$ cat config.mk
export PLATFORM = ihp-sg13g2
export DESIGN_NAME = alu_cmd_sequencer_flat
export DESIGN_NICKNAME = d
export VERILOG_FILES = /design/src/rtl/alu_seq_pkg.sv /design/src/rtl/alu_cmd_sequencer_if.sv /design/src/rtl/alu_cmd_sequencer_fifo.sv /design/src/rtl/alu_cmd_sequencer.sv /design/src/flat_wrapper.sv
export SDC_FILE = /design/constraint.sdc
export NUM_CORES = 1
export LEC_CHECK = 0
export ABC_AREA = 1
export BUFFER_PORTS_ARGS = -buffer_cell sg13g2_buf_1
export CELL_PAD_IN_SITES_DETAIL_PLACEMENT = 1
export CELL_PAD_IN_SITES_GLOBAL_PLACEMENT = 2
export CORE_MARGIN = 25
export CORE_UTILIZATION = 41
export CTS_CLUSTER_DIAMETER = 40
export DETAILED_ROUTE_END_ITERATION = 12
export GPL_TIMING_DRIVEN = 0
export PLACE_DENSITY_LB_ADDON = 0.3
export SLEW_MARGIN = 30
export SYNTH_ARGS = -nofsm -noshare
export SYNTH_HDL_FRONTEND = slang
export SYNTH_HIERARCHICAL = 1
export SYNTH_SLANG_ARGS = --single-unit
$ cat constraint.sdc
create_clock -name clk -period 2.2 [get_ports clk]
set_input_delay 0.33 -clock clk [delete_from_list [all_inputs] [get_ports clk]]
set_output_delay 0.33 -clock clk [all_outputs]
set_load 0.02 [all_outputs]
$ cat src/rtl/alu_seq_pkg.sv
// Shared definitions for the ALU command sequencer: ALU opcode encodings,
// sequencer FSM states and the width of one buffered command record.
package alu_seq_pkg;

    localparam int unsigned OP_W = 4;

    // Opcode encodings, identical to the accumulating ALU.
    localparam logic [OP_W-1:0] OP_NOOP  = 4'b0000;
    localparam logic [OP_W-1:0] OP_ADD   = 4'b0001;
    localparam logic [OP_W-1:0] OP_SUB   = 4'b0010;
    localparam logic [OP_W-1:0] OP_MULT  = 4'b0011;
    localparam logic [OP_W-1:0] OP_DIV   = 4'b0100;
    localparam logic [OP_W-1:0] OP_AND   = 4'b0101;
    localparam logic [OP_W-1:0] OP_OR    = 4'b0110;
    localparam logic [OP_W-1:0] OP_XOR   = 4'b0111;
    localparam logic [OP_W-1:0] OP_NOT   = 4'b1000;
    localparam logic [OP_W-1:0] OP_RESET = 4'b1111;

    typedef enum logic [2:0] {
        ST_IDLE  = 3'd0,
        ST_CLEAR = 3'd1,
        ST_FIRST = 3'd2,
        ST_WARM  = 3'd3,
        ST_ISSUE = 3'd4,
        ST_HOLD  = 3'd5
    } state_t;

    // Command record {op, a, b, last}.
    function automatic int unsigned cmd_width(int unsigned w);
        return OP_W + 2 * w + 1;
    endfunction

endpackage

$ cat src/rtl/alu_cmd_sequencer_if.sv
// Command and result handshake bundle of the ALU command sequencer.
//   master : command source / result sink (testbench, decoder)
//   slave  : the sequencer
// res_err exists only when ALU_SEQ_ERR_EN is defined.
interface alu_cmd_sequencer_if #(
    parameter int unsigned W = 16
);
    logic         cmd_valid;
    logic         cmd_ready;
    logic [3:0]   cmd_op;
    logic [W-1:0] cmd_a;
    logic [W-1:0] cmd_b;
    logic         cmd_last;
    logic         res_valid;
    logic         res_ready;
    logic [W-1:0] res_data;
    logic [7:0]   res_count;
`ifdef ALU_SEQ_ERR_EN
    logic         res_err;
`endif

    modport master (
        output cmd_valid, cmd_op, cmd_a, cmd_b, cmd_last, res_ready,
        input  cmd_ready, res_valid, res_data, res_count
`ifdef ALU_SEQ_ERR_EN
        , input res_err
`endif
    );

    modport slave (
        input  cmd_valid, cmd_op, cmd_a, cmd_b, cmd_last, res_ready,
        output cmd_ready, res_valid, res_data, res_count
`ifdef ALU_SEQ_ERR_EN
        , output res_err
`endif
    );

endinterface

$ cat src/rtl/alu_cmd_sequencer_fifo.sv
// alu_cmd_fifo: synchronous command FIFO with full/empty flags.
//   clk, clear_n : clock, synchronous active-low clear (empties the FIFO)
//   push, wdata  : write request / record; ignored when full
//   pop, rdata   : read request / head record; ignored when empty
//   full, empty  : occupancy flags
module alu_cmd_fifo
    import alu_seq_pkg::*;
#(
    parameter int unsigned W     = 16,
    parameter int unsigned DEPTH = 4,
    parameter int unsigned AW    = 2
) (
    input  logic                clk,
    input  logic                clear_n,
    input  logic                push,
    input  logic [OP_W+2*W:0]   wdata,
    input  logic                pop,
    output logic [OP_W+2*W:0]   rdata,
    output logic                full,
    output logic                empty
);

    logic [OP_W+2*W:0] mem [DEPTH];
    logic [AW-1:0]     wptr;
    logic [AW-1:0]     rptr;
    logic [AW:0]       cnt;
    logic              do_push;
    logic              do_pop;

    assign full    = (cnt == (AW+1)'(DEPTH));
    assign empty   = (cnt == '0);
    assign do_push = push & ~full;
    assign do_pop  = pop & ~empty;
    assign rdata   = mem[rptr];

    // Pointers wrap naturally at DEPTH (power of two).
    always_ff @(posedge clk) begin
        if (!clear_n) begin
            wptr <= '0;
            rptr <= '0;
            cnt  <= '0;
        end else begin
            if (do_push) wptr <= wptr + AW'(1);
            if (do_pop)  rptr <= rptr + AW'(1);
            case ({do_push, do_pop})
                2'b10:   cnt <= cnt + (AW+1)'(1);
                2'b01:   cnt <= cnt - (AW+1)'(1);
                default: cnt <= cnt;
            endcase
        end
    end

    // Storage needs no reset; occupancy is tracked by cnt.
    always_ff @(posedge clk) begin
        if (do_push) mem[wptr] <= wdata;
    end

endmodule

$ cat src/rtl/alu_cmd_sequencer.sv
// alu_cmd_sequencer: buffers ALU commands, groups them into chains, clears
// the ALU per chain, issues one op per cycle after the ALU warm-up and
// returns each chain's final accumulated result.
//   clk, clear_n          : clock, synchronous active-low reset
//   cmd_if (slave)        : cmd_valid/ready/op/a/b/last, res_valid/ready/data/count
//   alu_clear/opcode/input1/input2 : combinational drive to the ALU
//   alu_out, alu_has_last : ALU result (same cycle) and warm-up flag
// Optional: ALU_SEQ_ERR_EN adds cmd_if.res_err and squashes illegal ops
// (opcodes 1001-1110, DIV by zero) to NOOP.
module alu_cmd_sequencer
    import alu_seq_pkg::*;
#(
    parameter int unsigned W     = 16,
    parameter int unsigned DEPTH = 4,
    parameter int unsigned AW    = 2
) (
    input  logic                 clk,
    input  logic                 clear_n,
    alu_cmd_sequencer_if.slave   cmd_if,
    output logic                 alu_clear,
    output logic [3:0]           alu_opcode,
    output logic [W-1:0]         alu_input1,
    output logic [W-1:0]         alu_input2,
    input  logic [W-1:0]         alu_out,
    input  logic                 alu_has_last
);

    localparam int unsigned CW = cmd_width(W);

    state_t          state_q, state_d;
    logic [CW-1:0]   head;
    logic [CW-1:0]   wdata;
    logic            full, empty, pop, capture;
    logic [3:0]      head_op, fwd_op;
    logic [W-1:0]    head_a, head_b;
    logic            head_last;
    logic [W-1:0]    res_data_q;
    logic [7:0]      count_q;

    assign wdata     = {cmd_if.cmd_op, cmd_if.cmd_a, cmd_if.cmd_b, cmd_if.cmd_last};
    assign head_op   = head[CW-1 -: OP_W];
    assign head_a    = head[CW-OP_W-1 -: W];
    assign head_b    = head[W:1];
    assign head_last = head[0];

    alu_cmd_fifo #(.W(W), .DEPTH(DEPTH), .AW(AW)) u_fifo (
        .clk     (clk),
        .clear_n (clear_n),
        .push    (cmd_if.cmd_valid),
        .wdata   (wdata),
        .pop     (pop),
        .rdata   (head),
        .full    (full),
        .empty   (empty)
    );

`ifdef ALU_SEQ_ERR_EN
    logic head_bad;
    logic err_q;

    assign head_bad = ((head_op >= 4'b1001) && (head_op <= 4'b1110)) ||
                      ((head_op == OP_DIV) && (head_b == '0));
    assign fwd_op   = head_bad ? OP_NOOP : head_op;
    assign cmd_if.res_err = err_q;

    // Error flag accumulates over the chain; cleared as a new chain starts.
    always_ff @(posedge clk) begin
        if (!clear_n)                 err_q <= 1'b0;
        else if (state_q == ST_CLEAR) err_q <= 1'b0;
        else if (pop && head_bad)     err_q <= 1'b1;
    end
`else
    assign fwd_op = head_op;
`endif

    assign cmd_if.cmd_ready = ~full;
    assign cmd_if.res_valid = (state_q == ST_HOLD);
    assign cmd_if.res_data  = res_data_q;
    assign cmd_if.res_count = count_q;

    // Next state and ALU drive; ALU is held in clear while reset is asserted.
    always_comb begin
        state_d    = state_q;
        pop        = 1'b0;
        capture    = 1'b0;
        alu_clear  = ~clear_n;
        alu_opcode = OP_NOOP;
        alu_input1 = '0;
        alu_input2 = '0;
        case (state_q)
            ST_IDLE: begin
                if (!empty) state_d = ST_CLEAR;
            end
            ST_CLEAR: begin
                alu_clear = 1'b1;
                state_d   = ST_FIRST;
            end
            ST_FIRST, ST_ISSUE: begin
                if (!empty) begin
                    pop        = 1'b1;
                    alu_opcode = fwd_op;
                    alu_input1 = head_a;
                    alu_input2 = head_b;
                    if (head_last) begin
                        capture = 1'b1;
                        state_d = ST_HOLD;
                    end else if (state_q == ST_FIRST) begin
                        state_d = ST_WARM;
                    end
                end
            end
            ST_WARM: begin
                if (alu_has_last) state_d = ST_ISSUE;
            end
            ST_HOLD: begin
                if (cmd_if.res_ready) state_d = ST_IDLE;
            end
            default: state_d = ST_IDLE;
        endcase
    end

    // State, result and saturating op count.
    always_ff @(posedge clk) begin
        if (!clear_n) begin
            state_q    <= ST_IDLE;
            res_data_q <= '0;
            count_q    <= '0;
        end else begin
            state_q <= state_d;
            if (pop) begin
                if (state_q == ST_FIRST)  count_q <= 8'd1;
                else if (count_q != 8'hFF) count_q <= count_q + 8'd1;
            end
            if (capture) res_data_q <= alu_out;
        end
    end

endmodule

$ cat src/flat_wrapper.sv
// flat-port wrapper written by rule: the top's interface ports become plain ports
module alu_cmd_sequencer_flat import alu_seq_pkg::*;
#(
    parameter int unsigned W     = 16,
    parameter int unsigned DEPTH = 4,
    parameter int unsigned AW    = 2
)
  (clk, clear_n, alu_clear, alu_opcode, alu_input1, alu_input2, alu_out, alu_has_last, cmd_if_cmd_valid, cmd_if_cmd_op, cmd_if_cmd_a, cmd_if_cmd_b, cmd_if_cmd_last, cmd_if_res_ready, cmd_if_cmd_ready, cmd_if_res_valid, cmd_if_res_data, cmd_if_res_count);
  alu_cmd_sequencer_if #(.W(W)) cmd_if_i ();
  input  logic clk;
  input  logic clear_n;
  output logic alu_clear;
  output logic [3:0] alu_opcode;
  output logic [W-1:0] alu_input1;
  output logic [W-1:0] alu_input2;
  input  logic [W-1:0] alu_out;
  input  logic alu_has_last;
  input wire logic [$bits(cmd_if_i.cmd_valid)-1:0] cmd_if_cmd_valid;
  input wire logic [$bits(cmd_if_i.cmd_op)-1:0] cmd_if_cmd_op;
  input wire logic [$bits(cmd_if_i.cmd_a)-1:0] cmd_if_cmd_a;
  input wire logic [$bits(cmd_if_i.cmd_b)-1:0] cmd_if_cmd_b;
  input wire logic [$bits(cmd_if_i.cmd_last)-1:0] cmd_if_cmd_last;
  input wire logic [$bits(cmd_if_i.res_ready)-1:0] cmd_if_res_ready;
  output wire logic [$bits(cmd_if_i.cmd_ready)-1:0] cmd_if_cmd_ready;
  output wire logic [$bits(cmd_if_i.res_valid)-1:0] cmd_if_res_valid;
  output wire logic [$bits(cmd_if_i.res_data)-1:0] cmd_if_res_data;
  output wire logic [$bits(cmd_if_i.res_count)-1:0] cmd_if_res_count;
  assign cmd_if_i.cmd_valid = cmd_if_cmd_valid;
  assign cmd_if_i.cmd_op = cmd_if_cmd_op;
  assign cmd_if_i.cmd_a = cmd_if_cmd_a;
  assign cmd_if_i.cmd_b = cmd_if_cmd_b;
  assign cmd_if_i.cmd_last = cmd_if_cmd_last;
  assign cmd_if_i.res_ready = cmd_if_res_ready;
  assign cmd_if_cmd_ready = cmd_if_i.cmd_ready;
  assign cmd_if_res_valid = cmd_if_i.res_valid;
  assign cmd_if_res_data = cmd_if_i.res_data;
  assign cmd_if_res_count = cmd_if_i.res_count;
  alu_cmd_sequencer #(.W(W), .DEPTH(DEPTH), .AW(AW)) u_core (.clk(clk), .clear_n(clear_n), .cmd_if(cmd_if_i), .alu_clear(alu_clear), .alu_opcode(alu_opcode), .alu_input1(alu_input1), .alu_input2(alu_input2), .alu_out(alu_out), .alu_has_last(alu_has_last));
endmodule
$ cat ihp-sg13g2_excerpts/config.mk
# Excerpt of ihp-sg13g2/config.mk
# A value set with ?= is a default, which the design's own settings replace.
export DONT_USE_CELLS += \
sg13g2_lgcp_1 \
sg13g2_sighold \
sg13g2_slgcp_1 \
sg13g2_dfrbp_2
export MIN_ROUTING_LAYER    ?= Metal2
export MAX_ROUTING_LAYER    ?= Metal5
$ cat ihp-sg13g2_excerpts/tech.lef
# Excerpt of ihp-sg13g2/lef/sg13g2_tech.lef
LAYER Metal1
  TYPE ROUTING ;
  DIRECTION HORIZONTAL ;
  PITCH 0.42 ;
  WIDTH 0.16 ;
END Metal1
LAYER Metal2
  TYPE ROUTING ;
  DIRECTION VERTICAL ;
  PITCH 0.48 ;
  WIDTH 0.20 ;
END Metal2
LAYER Metal3
  TYPE ROUTING ;
  DIRECTION HORIZONTAL ;
  PITCH 0.42 ;
  WIDTH 0.20 ;
END Metal3
LAYER Metal4
  TYPE ROUTING ;
  DIRECTION VERTICAL ;
  PITCH 0.48 ;
  WIDTH 0.20 ;
END Metal4
LAYER Metal5
  TYPE ROUTING ;
  DIRECTION HORIZONTAL ;
  PITCH 0.42 ;
  WIDTH 0.20 ;
END Metal5
# Excerpt of ihp-sg13g2/lef/sg13g2_stdcell.lef
SITE CoreSite
  CLASS CORE ;
  SIZE 0.48 BY 3.78 ;
END CoreSite
$ cat ihp-sg13g2_excerpts/setRC.tcl
# Excerpt of ihp-sg13g2/setRC.tcl
# kohm/um and pF/um, for estimates until the routed wires are extracted.
set_layer_rc -layer Metal2 -resistance 2.53519E-03 -capacitance 1.69121E-04
set_layer_rc -layer Metal3 -resistance 1.54329E-03 -capacitance 1.82832E-04
set_layer_rc -layer Metal4 -resistance 6.31424E-04 -capacitance 1.66454E-04
set_layer_rc -layer Metal5 -resistance 6.84051E-04 -capacitance 8.57431E-05
set_wire_rc -signal -resistance 2.07259E-03 -capacitance 1.73072E-04
set_wire_rc -clock -resistance 2.48603E-03 -capacitance 1.44812E-04
$ cat ihp-sg13g2_excerpts/cells.lib
/* Excerpt of the cell library that the flow read, with its values unchanged. Cells: for some kinds
   of gate, the type with the most instances after synthesis. Some cells of the worst setup path
   after layout are included. Some of that path's arcs have their delay table, in full. Everything
   else is left out. */
/* ihp-sg13g2/lib/sg13g2_stdcell_typ_1p20V_25C.lib */
library (sg13g2_stdcell_typ_1p20V_25C) {
  delay_model : table_lookup;
  capacitive_load_unit (1,pf);
  leakage_power_unit : "1pW";
  time_unit : "1ns";
  voltage_unit : "1V";
  nom_temperature : 25;
  nom_voltage : 1.2;
  operating_conditions (sg13g2_stdcell_typ_1p20V_25C) {
    process : 1;
    temperature : 25;
    voltage : 1.2;
  }
  lu_table_template (TIMING_DELAY_7x7ds1) {
    variable_1 : input_net_transition;
    variable_2 : total_output_net_capacitance;
  }
  cell (sg13g2_a21oi_1) {
    area : 9.072;
    cell_leakage_power : 114.477;
    pin (Y) {
      direction : "output";
      function : "!((A1*A2)+B1)";
      max_capacitance : 0.3;
    }
    pin (A1) {
      direction : "input";
      capacitance : 0.00301392;
    }
    pin (A2) {
      direction : "input";
      capacitance : 0.00304949;
    }
    pin (B1) {
      direction : "input";
      capacitance : 0.00287829;
    }
  }
  cell (sg13g2_buf_1) {
    area : 7.2576;
    pin (X) {
      direction : "output";
      function : "A";
      max_capacitance : 0.3;
      timing () {
        related_pin : "A";
        timing_sense : positive_unate;
        timing_type : combinational;
        cell_fall (TIMING_DELAY_7x7ds1) {
          index_1 ("0.0186, 0.0966, 0.174, 0.3294, 0.6408, 1.263, 2.5074");
          index_2 ("0.001, 0.0234, 0.039, 0.0648, 0.108, 0.18, 0.3");
          values ( \
            "0.0526983, 0.107891, 0.142774, 0.200168, 0.296146, 0.455843, 0.722237", \
            "0.0854813, 0.142136, 0.177085, 0.234525, 0.330515, 0.491617, 0.756459", \
            "0.105421, 0.163464, 0.198522, 0.256115, 0.352066, 0.511884, 0.778005", \
            "0.132725, 0.194589, 0.229552, 0.287209, 0.383192, 0.54323, 0.809102", \
            "0.16867, 0.237272, 0.27227, 0.32979, 0.425438, 0.585066, 0.851331", \
            "0.212305, 0.292907, 0.329177, 0.387075, 0.482603, 0.641712, 0.908017", \
            "0.262584, 0.362418, 0.402889, 0.463657, 0.559591, 0.719389, 0.985341" \
          );
        }
      }
    }
    pin (A) {
      direction : "input";
      capacitance : 0.00226339;
    }
  }
  cell (sg13g2_dfrbpq_1) {
    area : 48.9888;
    cell_leakage_power : 510.516;
    pin (Q) {
      direction : "output";
      function : "IQ";
      max_capacitance : 0.3;
    }
    pin (CLK) {
      direction : "input";
      capacitance : 0.00276968;
    }
    pin (D) {
      direction : "input";
      capacitance : 0.00141962;
    }
    pin (RESET_B) {
      direction : "input";
      capacitance : 0.00508666;
    }
    ff (IQ,IQN) {
      clear : "RESET_B'";
      clocked_on : "CLK";
      next_state : "D";
    }
  }
  cell (sg13g2_nand2_1) {
    area : 7.2576;
    cell_leakage_power : 81.2456;
    pin (Y) {
      direction : "output";
      function : "!(A*B)";
      max_capacitance : 0.3;
      timing () {
        related_pin : "A";
        timing_sense : negative_unate;
        timing_type : combinational;
        cell_fall (TIMING_DELAY_7x7ds1) {
          index_1 ("0.0186, 0.0966, 0.174, 0.3294, 0.6408, 1.263, 2.5074");
          index_2 ("0.001, 0.0234, 0.039, 0.0648, 0.108, 0.18, 0.3");
          values ( \
            "0.0301493, 0.124142, 0.187883, 0.29313, 0.469409, 0.762919, 1.25192", \
            "0.0529312, 0.165599, 0.230177, 0.335584, 0.511926, 0.805905, 1.2946", \
            "0.0657727, 0.201198, 0.27019, 0.377409, 0.55381, 0.84744, 1.33675", \
            "0.083334, 0.257155, 0.338092, 0.455491, 0.636576, 0.930417, 1.41947", \
            "0.108238, 0.339725, 0.442995, 0.58445, 0.789091, 1.09727, 1.58804", \
            "0.142924, 0.458353, 0.594399, 0.778627, 1.03151, 1.38982, 1.91688", \
            "0.191579, 0.617376, 0.80621, 1.05328, 1.38733, 1.84044, 2.47157" \
          );
        }
      }
    }
    pin (A) {
      direction : "input";
      capacitance : 0.00288593;
    }
    pin (B) {
      direction : "input";
      capacitance : 0.00297812;
    }
  }
  cell (sg13g2_nor2b_1) {
    area : 9.072;
    pin (Y) {
      direction : "output";
      function : "!(A+!B_N)";
      max_capacitance : 0.3;
      timing () {
        related_pin : "B_N";
        timing_sense : positive_unate;
        timing_type : combinational;
        cell_rise (TIMING_DELAY_7x7ds1) {
          index_1 ("0.0186, 0.0966, 0.174, 0.3294, 0.6408, 1.263, 2.5074");
          index_2 ("0.001, 0.0234, 0.039, 0.0648, 0.108, 0.18, 0.3");
          values ( \
            "0.0718906, 0.203199, 0.292994, 0.441362, 0.689935, 1.10338, 1.79305", \
            "0.105429, 0.236985, 0.327056, 0.475574, 0.724119, 1.13847, 1.82787", \
            "0.126989, 0.258726, 0.348764, 0.49739, 0.746092, 1.15988, 1.85035", \
            "0.15766, 0.290193, 0.380441, 0.529099, 0.777586, 1.19165, 1.88131", \
            "0.199678, 0.335331, 0.425212, 0.574097, 0.822785, 1.23694, 1.92687", \
            "0.257633, 0.399417, 0.489182, 0.638048, 0.887326, 1.3009, 1.99071", \
            "0.33249, 0.488753, 0.578974, 0.728364, 0.977157, 1.39116, 2.08124" \
          );
        }
      }
    }
    pin (A) {
      direction : "input";
      capacitance : 0.00292348;
    }
    pin (B_N) {
      direction : "input";
      capacitance : 0.00226593;
    }
  }
  cell (sg13g2_o21ai_1) {
    area : 9.072;
    cell_leakage_power : 126.64;
    pin (Y) {
      direction : "output";
      function : "!((A1+A2)*B1)";
      max_capacitance : 0.3;
    }
    pin (A1) {
      direction : "input";
      capacitance : 0.00337155;
    }
    pin (A2) {
      direction : "input";
      capacitance : 0.0033406;
    }
    pin (B1) {
      direction : "input";
      capacitance : 0.00320963;
    }
  }
}
; After elaboration in Yosys (flattened, before gate mapping)
; Memory sizes are Yosys's and may differ from the RTL's. A register that Yosys moved wholly into a read port is not among the register bits.
; Index checks and enable logic that the tools add are counted.
[totals]
ramBits = 148
input_bits = 58
wordCells = 64
ff_bits = 34
n_memories = 1
[op_classes]
n_addsub = 5
bitwise_logic = 5
reduce_logical = 7
n_mux = 26
eq_ne = 14
[memory_table]
columns = memory, depth, word_bits, read_ports, rd_ports_with_merged_regs, write_ports, line_no
row1 = u_core.u_fifo.mem, 4, 37, 1, 1, 1, alu_cmd_sequencer_fifo.sv:23  ; logic [OP_W+2*W:0] mem [DEPTH];
[op_table]
columns = cell, count
row1 = $mux 16, 4
row2 = $mux 3, 6
row3 = $mux 8, 2
row4 = $pmux 3 s5, 1
row5 = $eq 3x3->1 const B, 3
row6 = $add 8x1->8 const B, 1
row7 = $mux 1, 8
row8 = $mux 4, 2
row9 = $ne 2x2->1 const B, 4
row10 = $ne 8x8->1 const B, 1
row11 = $eq 3x2->1 const B, 2
row12 = $logic_not 3->1, 2
row13 = $pmux 3 s2, 1
row14 = $reduce_and 5->1, 1
row15 = $add 2x1->2 const B, 2
row16 = $mux 2, 2
row17 = $reduce_bool 2->1, 2
row18 = $add 3x1->3 const B, 1
row19 = $eq 3x1->1 const B, 1
row20 = $ne 3x1->1 const B, 1
row21 = $not 1->1, 3
row22 = $sub 3x1->3 const B, 1
row23 = $and 1x1->1, 2
row24 = $eq 2x1->1 const B, 1
row25 = other kinds (3), 3

; Logic depth before layout (Yosys ltp)
[depth]
word_depth = 6
mapped_depth = 13
ltp_nobuf = 10

; Cells and area by module
; Netlist, hierarchy kept.
[by_module_without_submodules]
columns = mod, cells_each, n_inst, area_per_inst_um2, seq_area_each_um2
row1 = alu_cmd_fifo, 787, 1, 13136.7, 7691.2
row2 = alu_cmd_sequencer, 220, 1, 2942.8, 1322.7

; Worst setup path after synthesis
; No wires, ideal clock.
[synth_path]
path_kind = flip-flop to output port
start = register u_core.u_fifo.cnt[0]
end = output port alu_input1[0]
setup_slack_ns = 0.946
path_stages_with_launch = 9
t_arrival_ns = 0.924
cell_sequence = dfrbpq_1 nor2_2 nand2_1 inv_1 nor3_2 buf_4 inv_2 buf_2 nor2b_1
[synth_via]
elab_chain_len = 3
[synth_lines]
columns = item, line_no
row1 = from (decl), alu_cmd_sequencer_fifo.sv:26  ; logic [AW:0] cnt;
row2 = from (signal assigned), alu_cmd_sequencer_fifo.sv:46  ; 2'b10: cnt <= cnt + (AW+1)'(1);
row3 = from (signal assigned), alu_cmd_sequencer_fifo.sv:47  ; 2'b01: cnt <= cnt - (AW+1)'(1);
row4 = from (signal assigned), alu_cmd_sequencer_fifo.sv:48  ; default: cnt <= cnt;
row5 = $logic_not 3->1, alu_cmd_sequencer_fifo.sv:31  ; assign empty = (cnt == '0);
row6 = named net u_core.empty, alu_cmd_sequencer.sv:33  ; logic full, empty, pop, capture;
row7 = $mux 16, alu_cmd_sequencer.sv:99  ; if (!empty) begin
row8 = $mux 16, alu_cmd_sequencer.sv:90  ; case (state_q)
row9 = to (decl), flat_wrapper.sv:14  ; output logic [W-1:0] alu_input1;
; The timed path passes the listed nets, and every way through them passes these cells.

; Use of the excerpt's cells after synthesis
[synth_cells_by_type]
columns = cell_type, count, area_um2
row1 = nand2_1, 259, 1879.7
row2 = dfrbpq_1, 184, 9013.9
row3 = o21ai_1, 167, 1515.0
row4 = a21oi_1, 102, 925.3
row5 = nor2b_1, 45, 408.2
row6 = buf_1, 24, 174.2
row7 = other types (17), 226, 2163.1
row8 = total, 1007, 16079.5

; Worst setup path after layout, arc by arc
; With extracted wires. A load is pins plus wire; the timer also models wire resistance, so a delay can differ from the table's value at that load.
[layout_launch]
path_kind = flip-flop to output port
launch_clock_arrival_ns = 0.3720
[layout_path_arcs]
columns = cell_type, arc, edge_in_out, wire_delay_in_ns, input_slew_ns, output_load_pF, cell_delay_ns
row1 = dfrbpq_1, CLK -> Q, rise -> fall, 0.0000, 0.0286, 0.0073, 0.1744
row2 = buf_1, A -> X, fall -> fall, 0.0001, 0.0314, 0.0094, 0.0789
row3 = inv_1, A -> Y, fall -> rise, 0.0001, 0.0382, 0.0067, 0.0431
row4 = buf_2, A -> X, rise -> rise, 0.0000, 0.0373, 0.0170, 0.0895
row5 = buf_2, A -> X, rise -> rise, 0.0001, 0.0451, 0.0536, 0.1476
row6 = buf_1, A -> X, rise -> rise, 0.0020, 0.1156, 0.0238, 0.1556
row7 = buf_2, A -> X, rise -> rise, 0.0001, 0.1037, 0.0568, 0.1798
row8 = nand2_1, A -> Y, rise -> fall, 0.0004, 0.1220, 0.0047, 0.0770
row9 = a22oi_1, B1 -> Y, fall -> rise, 0.0000, 0.0553, 0.0130, 0.1433
row10 = nor2b_1, B_N -> Y, rise -> rise, 0.0002, 0.1441, 0.0035, 0.1334
row11 = buf_1, A -> X, rise -> rise, 0.0000, 0.0533, 0.0226, 0.1278
[layout_capture]
t_arrival_ns = 1.7258
t_required_ns = 1.8700
setup_slack_ns = 0.1442

==> results.py <==
metrics = {
    "place": {
        "hpwlAfterDp_um": 30760,
        "postPlaceCellArea_um2": 18750,
        "io_buffers": 120,
        "routabilityCongestion": 0.4966,
        "dp_slack_ns": -0.03786,
    },
    "die": {
        "die-area_um2": 61530,
        "initial_utilization_pct": 41.47,
        "die_w_um": 248.0,
        "io_pins": 121,
        "tapCellCount": 0,
        "die_h_um": 248.0,
        "coreArea_um2": 38780,
        "row_count": 52,
    },
    "route": {
        "dr.pass1.iters": 4,
        "first_iter_violations": 349,
        "postRouteAntennaNets": 0,
        "viasPerCell": 5.390,
        "vias": 7740,
        "wl_per_cell_um": 28.00,
        "drc": 0,
        "wirelength_um": 40210,
    },
    "worst_setup_path": {
        "crit_buf_inv": 7,
        "critPathLaunchType": "register",
        "path_cells": "buf_1 -> inv_1 -> buf_2 -> buf_2 -> buf_1 -> buf_2 -> nand2_1 -> a22oi_1 -> nor2b_1 -> buf_1",
        "cp.required_ns": 1.87,
        "reg2reg_depth": 11,
        "r2r_end": "u_core/u_fifo/mem[2][12]",
        "end_kind": "output pin",
        "max_stage_delay_ns": 0.18,
        "worstReg2RegStart": "u_core/u_fifo/cnt[0]",
        "cp_max_fo": 8,
        "crit_family": "buffers and inverters",
        "r2r_setup_slack_ns": 0.44,
        "worstPathArrival_ns": 1.73,
        "path_class": "reg -> out",
        "crit_slowest_cell": "buf_2",
    },
    "final_layout": {
        "area_delta_synth_final_pct": 27.12,
        "layout-drive-gt1-share_pct": 9.819,
        "diodes": 0,
        "fin_nets": 1488,
        "fillCellCount": 2703,
        "stdcell_area_um2": 20440,
    },
    "synthesis": {
        "synth_ff_type": "dfrbpq_1",
        "synth_cells": 1007,
        "synth-xor-area-share_pct": 0.2708,
        "synthTopCellsByCount": "259 x nand2_1, 184 x dfrbpq_1, 167 x o21ai_1, 102 x a21oi_1, 80 x inv_1",
        "ys_warn_count": 5,
        "synth_comb_area_leader": "compound AO/OA/AOI/OAI gates",
        "yosysMostFrequentCell": "nand2_1",
        "synthMuxAreaShare_pct": 0,
        "yosys-top-cells-area": "dfrbpq_1 56%, nand2_1 12%, o21ai_1 9.4%",
        "avgSynthCellArea_um2": 15.97,
        "yosysTopAreaCellShare_pct": 56.06,
        "synth_top_cell_by_area": "dfrbpq_1",
        "synth_compound_area_share_pct": 17.97,
        "netlist_area_um2": 16080,
        "ys_seq_area_share_pct": 56.06,
        "yosys.area_share.simple_pct": 17.33,
        "ys_types": 23,
        "synth.ff_latch_count": 184,
    },
    "run": {
        "cap_violations": 0,
    },
    "timing": {
        "fin_skew_ns": 0.005835,
        "whs_ns": 0.1512,
        "tightest_slew_ns": 0.3983,
        "min_period_ns": 2.056,
        "maxSlewViolCount": 0,
        "period_share_pct": 93.45,
        "setup_viol": 0,
        "timing.final.ws_setup_ns": 0.1442,
        "hold_viol_final": 0,
        "drv_fanout": 1,
        "fmax_mhz": 486.4,
        "max-slew-margin-rel_pct": 84.11,
        "rsz0062_at_grt": "no",
    },
    "clock_tree": {
        "cts_root_buffer": "buf_8",
        "clock-sinks": 184,
        "clock_latency_ns": 0.37,
        "cts_inserted_buffers": 49,
        "clk_pin_slew_ns": 0.03,
        "cts_buffer_depth": 3,
        "htreeDepth": 5,
        "tritoncts": "built",
    },
    "power": {
        "power.leakage_nw": 1127,
        "peakVddDrop_uv": 11790,
        "power.density_nw_per_um2": 582.5,
    },
    "global_route": {
        "grt_pass1_vias": 8550,
        "grt_max_degree": 17,
        "track_usage_pct": 8.735,
        "antenna_found_initial": 0,
        "grt_pass1_wl_um": 61400,
        "overflow": 0,
    },
    "outcome": {
        "status": "finished with violations",
        "violations": "fanout limit",
    },
    "worst_hold_path": {
        "whs_path_depth": 3,
        "hold_start": "clear_n",
        "min_path_type": "in -> reg",
        "min_to": "u_core/u_fifo/cnt[2]",
    },
}
## where the power goes
group	total, mW	internal [mW]	switching [mW]
clock network	3.27	2.17	1.10
logic	2.24	0.924	1.32
registers	6.39	6.02	0.366
total	11.9	9.12	2.79
## cells in the final DEF (no fill, tap or decap), types with 8 or more instances in the layout
master / instances
buf_2: 34
inv_1: 88
dfrbpq_1: 182
tiehi: 184
buf_16: 16
nand3_1: 14
a22oi_1: 40
buf_4: 21
nand2_2: 8
nor2b_1: 43
buf_1: 186
a21oi_1: 102
buf_8: 50
nand2_1: 259
nor2_1: 17
o21ai_1: 167
## layout make-up
type / count / area, um2 / area share [%]
Multi-Input combinational cell: 671 / 5728 / 28.02
Inverter: 82 / 450.0 / 2.201
Buffer: 68 / 887.2 / 4.340
Clock buffer: 49 / 1504 / 7.358
Timing Repair Buffer: 190 / 1477 / 7.225
Clock inverter: 8 / 43.55 / 0.2130
Tie cell: 184 / 1335 / 6.532
Sequential cell: 184 / 9018 / 44.11
## per-layer routing
| metal | global-route usage (%) | vias to the layer above | wire (um) |
|---|---|---|---|
| Metal1 | - | 4132 | - |
| Metal3 | 13.83 | 86 | 17490 |
| Metal2 | 21.73 | 3522 | 21870 |
| Metal4 | 0.2109 | 0 | 856 |
| Metal5 | 0 | - | 0 |
## repair_timing
action / 4_1_cts / 5_1_grt
resized for setup: 18 / 23
hold buffers: 0 / 0
pin swaps: 0 / 1
endpoints found under the setup margin: 36 / 31
setup buffers: 0 / 4
## worst reg2reg max path, stage by stage, from the launching register on
cell	delay, ns
dfrbpq_2	0.19
nor2_2	0.10
buf_1	0.10
a21oi_2	0.10
nand3_1	0.06
buf_2	0.09
buf_8	0.08
buf_1	0.32
buf_8	0.18
buf_1	0.22
nand2_1	0.11
o21ai_1	0.07
## state kept, by name, indices dropped and copies added, names as in the netlist, named ones only
signal	count
u_core/u_fifo/wptr	2
u_core/u_fifo/rptr	2
u_core/u_fifo/mem	148
u_core/cmd_if.res_data	16
u_core/cmd_if.res_count	8
u_core/state_q	3
u_core/u_fifo/cnt	3
## cells by family (layout without fill, tap and decap cells)
family,Yosys count,count (layout)
and+or+nand+nor,358,358
DFF,184,184
buffers and inverters,150,397
other,2,184
AOI/OAI and AO/OA,310,310
xor gates and xnor gates,3,3
## worst max path at each step
stage,startpoint,end,slack [ns],depth (start not counted)
2_1_floorplan,u_core/u_fifo/cnt[0],alu_input1[0],0.95,8
6_report,register,alu_input1[8],0.14,10
4_1_cts,u_core/u_fifo/cnt[0],alu_input2[9],0.001,12
3_5_place_dp,u_core/u_fifo/cnt[1],alu_opcode[2],-0.04,12
5_1_grt,u_core/u_fifo/cnt[1],alu_input2[9],0.004,12
3_3_place_gp,u_core/u_fifo/cnt[0],alu_opcode[2],0.52,9
## stage by stage
step / TNS [ns] / total power [mW] / util (%) / cells
final: 0 / 11.91 / 52.72 / 1436
after global routing: 0 / 12.47 / 52.72 / 1436
after CTS: 0 / 11.93 / 52.48 / 1432
after detailed placement: -0.03786 / 8.590 / 48.36 / 1375
after global placement: 0 / 8.408 / 47.12 / 1309
after floorplan: 0 / 7.821 / - / 1189
Note: power is estimated with default switching activity, not from simulation.
